==> src/rtl/rle_decode.sv <==
// Run-length decoder: reads (count, value) byte pairs over DPSRAM port A, expands
// them, packs bytes little-endian into 32-bit words and writes them to out_addr.
module rle_decode #(
    parameter int ADDR_W  = 16,
    parameter int MAX_OUT = 16383
) (
    input  logic              clk,
    input  logic              nreset,
    input  logic              start,
    input  logic [31:0]       rle_addr,
    input  logic [31:0]       rle_size,
    input  logic [31:0]       out_addr,
    output logic [31:0]       out_size,
    output logic              done,
    output logic              port_A_clk,
    output logic [31:0]       port_A_data_in,
    input  logic [31:0]       port_A_data_out,
    output logic [ADDR_W-1:0] port_A_addr,
    output logic              port_A_we
);

    typedef enum logic [2:0] {IDLE, READ, WAIT, EXPAND, WRITE, FLUSH, DONE} state_t;

    localparam logic [31:0]       MAX_OUT_W = 32'(MAX_OUT);
    localparam logic [ADDR_W-1:0] WORD_STEP = ADDR_W'(4);

    state_t            state_q, ret_q;
    logic [ADDR_W-1:0] rd_addr_q, wr_addr_q, addr_q;
    logic [30:0]       pairs_left_q;
    logic [23:0]       word_q;      // bytes 1..3 of the fetched word; byte 0 goes to run_q
    logic [7:0]        run_q;
    logic              pair_sel_q;
    logic [31:0]       pack_q, data_q, out_size_q;
    logic              done_q, we_q;

    logic [1:0]        lane;
    logic              emit, pair_end, word_end, full;
    logic [7:0]        cur_val;
    logic [31:0]       out_size_d, pack_d;
    logic [30:0]       pairs_left_d;
    state_t            after_d;

    // NOTE: every always_comb output gets a default first so no latch can be inferred.
    always_comb begin
        lane         = out_size_q[1:0];
        emit         = (run_q != 8'd0);
        cur_val      = pair_sel_q ? word_q[23:16] : word_q[7:0];
        out_size_d   = out_size_q + {31'd0, emit};
        pack_d       = pack_q;
        if (emit) begin
            pack_d[{lane, 3'b000} +: 8] = cur_val;
        end
        pair_end     = (run_q <= 8'd1);
        pairs_left_d = pairs_left_q - {30'd0, pair_end};
        word_end     = pair_end && (pair_sel_q || pairs_left_d == '0);
        full         = emit && (lane == 2'd3);
        if (out_size_d == MAX_OUT_W || (word_end && pairs_left_d == '0)) begin
            after_d = FLUSH;
        end else if (word_end) begin
            after_d = READ;
        end else begin
            after_d = EXPAND;
        end
    end

    // NOTE: sequential state uses non-blocking assignments only; reset is asynchronous.
    always_ff @(posedge clk or negedge nreset) begin
        if (!nreset) begin
            state_q      <= IDLE;
            ret_q        <= IDLE;
            rd_addr_q    <= '0;
            wr_addr_q    <= '0;
            addr_q       <= '0;
            pairs_left_q <= '0;
            word_q       <= '0;
            run_q        <= '0;
            pair_sel_q   <= 1'b0;
            pack_q       <= '0;
            data_q       <= '0;
            out_size_q   <= '0;
            done_q       <= 1'b0;
            we_q         <= 1'b0;
        end else begin
            case (state_q)
                IDLE, DONE: begin
                    if (start) begin
                        rd_addr_q    <= rle_addr[ADDR_W-1:0];
                        addr_q       <= rle_addr[ADDR_W-1:0];
                        wr_addr_q    <= out_addr[ADDR_W-1:0];
                        pairs_left_q <= rle_size[31:1];
                        out_size_q   <= '0;
                        pack_q       <= '0;
                        if (rle_size[31:1] == '0) begin
                            state_q <= DONE;
                            done_q  <= 1'b1;
                        end else begin
                            state_q <= READ;
                            done_q  <= 1'b0;
                        end
                    end
                end
                READ: begin
                    rd_addr_q <= rd_addr_q + WORD_STEP;
                    state_q   <= WAIT;
                end
                WAIT: begin
                    word_q     <= port_A_data_out[31:8];
                    run_q      <= port_A_data_out[7:0];
                    pair_sel_q <= 1'b0;
                    state_q    <= EXPAND;
                end
                EXPAND: begin
                    out_size_q   <= out_size_d;
                    pairs_left_q <= pairs_left_d;
                    if (pair_end) begin
                        pair_sel_q <= 1'b1;
                        run_q      <= word_q[15:8];
                    end else begin
                        run_q <= run_q - 8'd1;
                    end
                    if (full) begin
                        pack_q  <= '0;
                        data_q  <= pack_d;
                        addr_q  <= wr_addr_q;
                        we_q    <= 1'b1;
                        ret_q   <= after_d;
                        state_q <= WRITE;
                    end else begin
                        pack_q  <= pack_d;
                        state_q <= after_d;
                        if (after_d == READ) begin
                            addr_q <= rd_addr_q;
                        end
                        if (after_d == FLUSH) begin
                            data_q <= pack_d;
                            addr_q <= wr_addr_q;
                            we_q   <= (out_size_d[1:0] != 2'd0);
                        end
                    end
                end
                WRITE: begin
                    we_q      <= 1'b0;
                    wr_addr_q <= wr_addr_q + WORD_STEP;
                    state_q   <= ret_q;
                    if (ret_q == READ) begin
                        addr_q <= rd_addr_q;
                    end
                end
                FLUSH: begin
                    we_q    <= 1'b0;
                    done_q  <= 1'b1;
                    state_q <= DONE;
                end
                default: state_q <= IDLE;
            endcase
        end
    end

    logic unused_bits;
    assign unused_bits = ^{rle_addr[31:ADDR_W], out_addr[31:ADDR_W], rle_size[0]};

    assign port_A_clk     = clk;
    assign port_A_addr    = addr_q;
    assign port_A_data_in = data_q;
    assign port_A_we      = we_q;
    assign out_size       = out_size_q;
    assign done           = done_q;

endmodule

==> config.mk <==
export PLATFORM = asap7
export DESIGN_NAME = rle_decode
export DESIGN_NICKNAME = d
export VERILOG_FILES = /design/src/rtl/rle_decode.sv
export SDC_FILE = /design/constraint.sdc
export NUM_CORES = 1
export LEC_CHECK = 0
export BUFFER_PORTS_ARGS = -buffer_cell BUFx3_ASAP7_75t_R
export CAP_MARGIN = 20
export CORE_MARGIN = 2
export CORE_UTILIZATION = 58
export CORNER = BC
export CTS_CLUSTER_SIZE = 30
export DETAILED_ROUTE_END_ITERATION = 7
export GPL_TIMING_DRIVEN = 1
export PLACE_DENSITY = 0.79
export SYNTH_ARGS = -nofsm -noshare
export SYNTH_HDL_FRONTEND = slang
export SYNTH_SLANG_ARGS = --single-unit
==> constraint.sdc <==
# times in ps, capacitances in fF
create_clock -name clk -period 418 [get_ports clk]
set_input_delay 83.6 -clock clk [delete_from_list [all_inputs] [get_ports clk]]
set_output_delay 83.6 -clock clk [all_outputs]
set_load 3 [all_outputs]
# Word-level counts from Yosys, hierarchy flattened

Cells that the tools add are included.

Flip-flop bits (word level): 216
Bits of input ports: 131
Output and inout bits: 83
Word-level logic and storage cells: 104

Equality and inequality tests: 16
Reduce and logical (&&, ||, !) cells: 29
Shifts and indexed selects: 2
Order comparisons: 1
Add/subtract/negate cells: 6
Multiplexer cells: 36

Operators by type and width:

| kind                                                                             | count |
|---|---|
| 32-bit 2-to-1 mux                                                                | 5 |
| 32-bit case mux with 2 select lines                                              | 2 |
| 16-bit 2-to-1 mux                                                                | 6 |
| 16-bit case mux with 2 select lines                                              | 2 |
| 31-bit logical NOT                                                               | 2 |
| 31-bit case mux with 2 select lines                                              | 1 |
| 16-bit case mux with 3 select lines                                              | 1 |
| 16-bit by 3-bit adder with 16-bit output, second input constant                  | 2 |
| 32-bit by 1-bit adder with 32-bit output                                         | 1 |
| 32-bit bitwise mux                                                               | 1 |
| 32-bit by 14-bit == test with 1-bit output, second input constant                | 1 |
| 8-bit by 7-bit variable shift with 32-bit output, first input constant           | 1 |
| 8-bit by 7-bit indexed part select with 32-bit output                            | 1 |
| 31-bit 2-to-1 mux                                                                | 1 |
| 31-bit by 1-bit subtractor with 31-bit output                                    | 1 |
| 3-bit case mux with 6 select lines                                               | 1 |
| 8-bit 2-to-1 mux                                                                 | 2 |
| 8-bit case mux with 2 select lines                                               | 1 |
| 2-bit AND reduction                                                              | 8 |
| 2-bit nonzero test                                                               | 8 |
| 3-bit == test, second input constant                                             | 4 |
| 3-bit 2-to-1 mux                                                                 | 4 |
| 3-bit by 1-bit == test with 1-bit output, second input constant                  | 3 |
| 8-bit by 1-bit less-or-equal comparator with 1-bit output, second input constant | 1 |
| 17 further kinds                                                                 | 30 |

# Longest topological paths before layout

Gate-level depths: netlist of run 1.

Word-level depth: 13
Depth in mapped cells: 14
Depth with buffers taken out: 10

==> impl_metrics.env, run 1 <==
export IMPL_placeableCoreArea_sq_um=312
export IMPL_post_drt_wl_per_cell_microns=2.51
export IMPL_critical_path_reg2reg_endpoint="port_A_addr[10]"
export IMPL_finalWorstSetupSlack_ps=8.44
export IMPL_r2r_slack_ps=8
export IMPL_n_fill_cell=1693
export IMPL_syn2layout_area_growth_pct=18.1
export IMPL_leakage_power_total_uw=0.108
export IMPL_drv_slew=0
export IMPL_setup_viol=0
export IMPL_dr_first_iter_drc_count=603
export IMPL_drtAntennaViolNets=0
export IMPL_grt_max_degree=99
export IMPL_stdcell_count=1830
export IMPL_finalCritPeriodShare_pct=98.0
export IMPL_m2_length_mm=1.51
export IMPL_grt_overflow_total=0
export IMPL_setup_repair_after_global_routing_missed_its_margin="no"
export IMPL_worst_slew_margin_rel_pct=42.2
export IMPL_required_ps=475
export IMPL_cts_max_level=1
export IMPL_gr_usage_all_layers_pct=11.2
export IMPL_dp_worst_setup_slack_ps=24.6
export IMPL_dp_hpwl_mm=3.38
export IMPL_power_per_cell_area_nw_per_um2=20600
export IMPL_ys_seq_elements=216
export IMPL_max_clock_freq_mhz=2440
export IMPL_synth_area_per_cell_sq_um=0.141
export IMPL_initial_core_utilization_pct=59.1
export IMPL_first_global_vias=12900
export IMPL_grt_pass1_wl_mm=7.06
export IMPL_finClkSkew_ps=5.88
export IMPL_cts_inserted_buffers=26
export IMPL_async_reset_ff_share_pct=100
export IMPL_via_per_inst=8.06
export IMPL_synth_top_cell_area_share_pct=44.4
export IMPL_worstPathMaxFanout=34
export IMPL_io_pins=214
export IMPL_clock_root_buffer="BUFx4_ASAP7_75t_R"
export IMPL_die_w_microns=21.8
export IMPL_ff2ff_path_depth=11
export IMPL_num_nets_final=1814
export IMPL_worst_pin_slew_ps=185
export IMPL_insertion_delay_ps=74
export IMPL_path_class="reg2reg"
export IMPL_m4WireLength_microns=706
export IMPL_dieHeight_microns=21.8
export IMPL_crit_path_end_kind="flip-flop"
export IMPL_worst_endpoint_arrival_ps=466
export IMPL_synthFlopType="DFFASRHQNx1_ASAP7_75t_R"
export IMPL_reg2reg_from="run_q[4]"
export IMPL_route_detailed_drc=0
export IMPL_floorplan_die_area_sq_um=476
export IMPL_final_core_utilization_pct=69.8
export IMPL_multi_input_comb_area_sq_um=88.4
export IMPL_post_cts_setup_buffers=0
export IMPL_cts_tree="done"
export IMPL_postCtsHoldBufs=0
export IMPL_insertedDiodeCount=0
export IMPL_syn_instance_count=1310
export IMPL_cts_buffer_depth=3
export IMPL_ys_types=41
export IMPL_fraction_of_final_layout_cells_sized_beyond_drive_strength_1_pct=27.5
export IMPL_totalPowerFinal_uw=4480
export IMPL_path_clk_slew_ps=13
export IMPL_via_count=14800
export IMPL_drt_pre_antenna_iters=4
export IMPL_yosysTopAreaCell="DFFASRHQNx1_ASAP7_75t_R"
export IMPL_maxCapViolCount=0
export IMPL_rows=65
export IMPL_yosysWarningCount=1
export IMPL_ctsResizeCount=0
export IMPL_count_of_input_and_output_buffers=180
export IMPL_mappedNetlistArea_sq_um=184
export IMPL_m3RoutedLength_mm=2.19
export IMPL_netlist_top_cells_area="DFFASRHQNx1_ASAP7_75t_R 44%, AO21x1_ASAP7_75t_R 6.1%, INVx1_ASAP7_75t_R 4.0%"
export IMPL_post_route_min_period_ps=410
export IMPL_gp_congestion=0.604
export IMPL_regArea_sq_um=81.9
export IMPL_power_ir_vdd_worst_v=0.00588
export IMPL_routed_wl_mm=4.60
export IMPL_finalSetupTns_ps=0
export IMPL_synth_seq_area_share_pct=44.4
export IMPL_final_hold_viol_count=0
export IMPL_status="finished, final reports clean"
export IMPL_dpl_cell_count=1784
export IMPL_setup_worst_path_start_class="flip-flop"
export IMPL_timing_hold_worst_class="in2async"
cells by family (layout without fill, tap and decap cells):
kind of cell	count (synthesis)	after routing	synth area share [%]
AND/OR/NAND/NOR	372	372	18.7
flip-flops	216	216	44.4
XOR/XNOR	26	26	2.26
other	1	216	0.0237
buffers and inverters	254	429	7.62
AO/OA/AOI/OAI	441	441	27.0
synthesized netlist by cell type, types with 3 or more instances:
master and count:
AND2x2_ASAP7_75t_R 36, AND3x1_ASAP7_75t_R 42, AND4x1_ASAP7_75t_R 20, AND5x1_ASAP7_75t_R 16, AO21x1_ASAP7_75t_R 128, AO221x1_ASAP7_75t_R 35
AO32x1_ASAP7_75t_R 48, AOI21x1_ASAP7_75t_R 46, AOI22x1_ASAP7_75t_R 7, BUFx2_ASAP7_75t_R 74, BUFx3_ASAP7_75t_R 7, BUFx6f_ASAP7_75t_R 4
DFFASRHQNx1_ASAP7_75t_R 216, INVx1_ASAP7_75t_R 168, NAND2x1_ASAP7_75t_R 75, NOR2x1_ASAP7_75t_R 65, OA211x2_ASAP7_75t_R 46, OA21x2_ASAP7_75t_R 51
OA22x2_ASAP7_75t_R 3, OAI21x1_ASAP7_75t_R 38, OAI22x1_ASAP7_75t_R 30, OR2x2_ASAP7_75t_R 34, OR3x1_ASAP7_75t_R 43, OR4x1_ASAP7_75t_R 28
OR5x1_ASAP7_75t_R 7, XNOR2x2_ASAP7_75t_R 19, XOR2x2_ASAP7_75t_R 7
placed cells by master, fill, tap and decap left out, drive strengths merged, types with 38 or more instances in the layout:
master and instances:
OAI21 38, OA211 46, BUF 260, NAND2 75, AO21 128, DFFASRHQN 216
OR3 43, AOI21 46, OA21 51, TIEHI 216, AO32 48, INV 169
NOR2 65, AND3 43
through the flow:
stage | hold WS, ps | instance area (sq um)
after global placement | 37.9 | 210
after global routing | 15.4 | 218
after detailed placement | 38.0 | 210
after floorplan | 36.9 | 194
final | 19.0 | 218
after CTS | 17.2 | 217
sequential cells by signal (all words and copies together), names as in the netlist:
signal	flops
done	1
run_q	8
pack_q	32
port_A_addr	16
out_size	32
port_A_data_in	32
rd_addr_q	16
pairs_left_q	31
pair_sel_q	1
port_A_we	1
wr_addr_q	16
ret_q	3
word_q	24
state_q	3
how the worst max path moves through the flow:
stage | from | endpoint
after floorplan | out_size[14] | port_A_addr[2]
after global routing | run_q[4] | port_A_addr[9]
after CTS | run_q[4] | port_A_addr[10]
final | run_q[4] | port_A_addr[10]
after detailed placement | run_q[4] | port_A_addr[10]
after global placement | run_q[4] | port_A_addr[9]
layout make-up:
| cell class | count | share of cell area (%) |
|---|---|---|
| Timing Repair Buffer | 215 | 8.84 |
| Inverter | 168 | 3.38 |
| Clock buffer | 45 | 3.44 |
| Sequential cell | 216 | 37.6 |
| Tie cell | 216 | 4.34 |
| Multi-Input combinational cell | 839 | 40.6 |
| Clock inverter | 1 | 0.0335 |
| Tap cell | 130 | 1.74 |
layer usage:
layer | track usage (%) | vias up | part of all wire, %
M7 | 0 | - | 0
M5 | 2.72 | 0 | 4.2
M4 | 3.58 | 188 | 15
M6 | 0 | 0 | 0
M1 | - | 5187 | -
M2 | 26.1 | 8037 | 33
M3 | 22.2 | 1341 | 48
where the power goes:
part	total (uW)	switching (uW)	internal, uW
logic	2310	1270	1040
clock network	752	290	462
registers	1420	294	1130
total	4480	1850	2630
worst max-delay path: stages (launching register included):
cell                     delay [ps]
DFFASRHQNx1_ASAP7_75t_R          54
AND5x1_ASAP7_75t_R               40
AND3x1_ASAP7_75t_R               51
AND5x1_ASAP7_75t_R               41
XOR2x2_ASAP7_75t_R               27
AND4x1_ASAP7_75t_R               22
AND5x1_ASAP7_75t_R               32
AOI22x1_ASAP7_75t_R              19
AOI21x1_ASAP7_75t_R              15
BUFx3_ASAP7_75t_R                31
AO221x1_ASAP7_75t_R              30
OA21x2_ASAP7_75t_R               16
Power figures use the tool's default switching activity.
==> run 2, diff against run 1 <==
--- a/config.mk
+++ b/config.mk
@@ -8,12 +8,12 @@
 export BUFFER_PORTS_ARGS = -buffer_cell BUFx3_ASAP7_75t_R
 export CAP_MARGIN = 20
 export CORE_MARGIN = 2
-export CORE_UTILIZATION = 58
+export CORE_UTILIZATION = 38
 export CORNER = BC
 export CTS_CLUSTER_SIZE = 30
 export DETAILED_ROUTE_END_ITERATION = 7
-export GPL_TIMING_DRIVEN = 1
-export PLACE_DENSITY = 0.79
+export GPL_TIMING_DRIVEN = 0
+export PLACE_DENSITY = 0.56
 export SYNTH_ARGS = -nofsm -noshare
 export SYNTH_HDL_FRONTEND = slang
 export SYNTH_SLANG_ARGS = --single-unit
==> impl_metrics.env, run 2 (same netlist as run 1, synthesis figures left out) <==
export IMPL_status="finished, final reports clean"
export IMPL_die_w_microns=26.0
export IMPL_reg2reg_from="run_q[5]"
export IMPL_placeableCoreArea_sq_um=474
export IMPL_count_of_input_and_output_buffers=179
export IMPL_crit_path_end_kind="flip-flop"
export IMPL_power_per_cell_area_nw_per_um2=20500
export IMPL_worst_slew_margin_rel_pct=50.4
export IMPL_first_global_vias=13300
export IMPL_num_nets_final=1857
export IMPL_gr_usage_all_layers_pct=9.37
export IMPL_stdcell_count=1894
export IMPL_path_clk_slew_ps=14
export IMPL_grt_pass1_wl_mm=8.03
export IMPL_post_drt_wl_per_cell_microns=2.87
export IMPL_timing_hold_worst_class="in2reg"
export IMPL_ff2ff_path_depth=13
export IMPL_critical_path_reg2reg_endpoint="port_A_addr[5]"
export IMPL_finClkSkew_ps=6.73
export IMPL_required_ps=482
export IMPL_io_pins=214
export IMPL_postCtsHoldBufs=0
export IMPL_syn2layout_area_growth_pct=19.9
export IMPL_post_route_min_period_ps=400
export IMPL_path_class="reg2reg"
export IMPL_worstHoldPathCells=2
export IMPL_worstPathCellList="AND4x1 -> BUFx2 -> AO211x2 -> OR4x1 -> BUFx2 -> OA21x2 -> AND4x1 -> AND5x1 -> AOI22x1 -> AOI21x1 -> BUFx3 -> AO221x1 -> OA21x2"
export IMPL_n_fill_cell=2604
export IMPL_setup_repair_after_global_routing_missed_its_margin="no"
export IMPL_dp_hpwl_mm=4.14
export IMPL_drtAntennaViolNets=0
export IMPL_via_count=14900
export IMPL_setup_worst_path_start_class="flip-flop"
export IMPL_critPathMaxStageDelay_ps=55
export IMPL_via_per_inst=7.87
export IMPL_dr_first_iter_drc_count=382
export IMPL_fraction_of_final_layout_cells_sized_beyond_drive_strength_1_pct=28.9
export IMPL_insertedDiodeCount=0
export IMPL_grt_overflow_total=0
export IMPL_setup_viol=0
export IMPL_cts_tree="done"
export IMPL_leakage_power_total_uw=0.110
export IMPL_route_detailed_drc=0
export IMPL_hold_path_endpoint="word_q[7]"
export IMPL_drv_slew=0
export IMPL_ctsResizeCount=0
export IMPL_power_ir_vdd_worst_v=0.00787
export IMPL_worstPathMaxFanout=10
export IMPL_grt_max_degree=79
export IMPL_finalCritPeriodShare_pct=95.6
export IMPL_dieHeight_microns=26.0
export IMPL_rows=80
export IMPL_regArea_sq_um=81.9
export IMPL_post_cts_setup_buffers=0
export IMPL_r2r_slack_ps=18
export IMPL_initial_core_utilization_pct=38.9
export IMPL_worst_endpoint_arrival_ps=464
export IMPL_dpl_cell_count=1867
export IMPL_max_clock_freq_mhz=2500
export IMPL_floorplan_die_area_sq_um=677
export IMPL_drt_pre_antenna_iters=4
export IMPL_mostFrequentLayoutCells="216 x DFFASRHQNx1_ASAP7_75t_R, 216 x TIEHIx1_ASAP7_75t_R, 185 x BUFx3_ASAP7_75t_R"
export IMPL_multi_input_comb_area_sq_um=88.4
export IMPL_hold_path_startpoint="port_A_data_out[15]"
export IMPL_final_hold_viol_count=0
export IMPL_finalSetupTns_ps=0
export IMPL_maxCapViolCount=0
export IMPL_final_hold_worst_slack_ps=15.2
export IMPL_cp_max_delay_cell="DFFASRHQNx1_ASAP7_75t_R"
export IMPL_worst_pin_slew_ps=159
export IMPL_insertion_delay_ps=81
export IMPL_routed_wl_mm=5.45
export IMPL_gp_congestion=0.591
[run 2: cell types whose count changed in the layout (fill, tap and decap cells not counted), sizes merged]
cell,delta
BUF,+31
INV,+3
[run 2: routing by layer]
metal / wire length [microns] / vias to the layer above / track usage (%)
M6: 0 / 0 / 0
M4: 531 / 155 / 2.77
M5: 188 / 0 / 2.22
M7: 0 / - / 0
M2: 2080 / 8538 / 21.8
M1: - / 5264 / -
M3: 2640 / 952 / 19.0
[run 2: through the flow]
step	util [%]	cell area [sq um]	total power [uW]	setup WS (ps)
2_1_floorplan	-	194	3330	64.2
3_3_place_gp	45.2	214	3860	25.7
3_5_place_dp	45.4	215	3880	25.1
6_report	46.7	221	4530	18.2
4_1_cts	46.7	221	4540	22.2
5_1_grt	46.7	221	4690	8.73
[run 2: layout make-up]
| type | count | share of cell area, % |
|---|---|---|
| well taps | 160 | 2.11 |
| repair buffers | 181 | 7.50 |
| tie cells | 216 | 4.28 |
| clock inverters | 4 | 0.139 |
| flip-flops and latches | 216 | 37.1 |
| multi-input cells | 839 | 40.0 |
| inverters | 168 | 3.33 |
| clock buffers | 24 | 2.57 |
| plain buffers | 86 | 3.04 |
[run 2: worst max path at each step]
stage	to	slack [ps]	startpoint
after floorplan	port_A_addr[2]	64	out_size[14]
after global placement	port_A_addr[5]	26	run_q[5]
after detailed placement	port_A_addr[5]	25	run_q[5]
after CTS	port_A_addr[5]	22	run_q[5]
after global routing	port_A_addr[3]	9	run_q[5]
final	port_A_addr[5]	18	run_q[5]
[run 2: power by group]
group	total, uW	internal [uW]	switching (uW)
Clock	679	379	300
Combinational	2430	1080	1350
Sequential	1420	1130	288
[run 2: critical path: cells and delay by family (launching register included)]
| kind | cells | cell delay, ps |
|---|---|---|
| DFF | 1 | 55 |
| buffers and inverters | 3 | 75 |
| and+or+nand+nor | 4 | 103 |
| AOI/OAI and AO/OA | 6 | 140 |
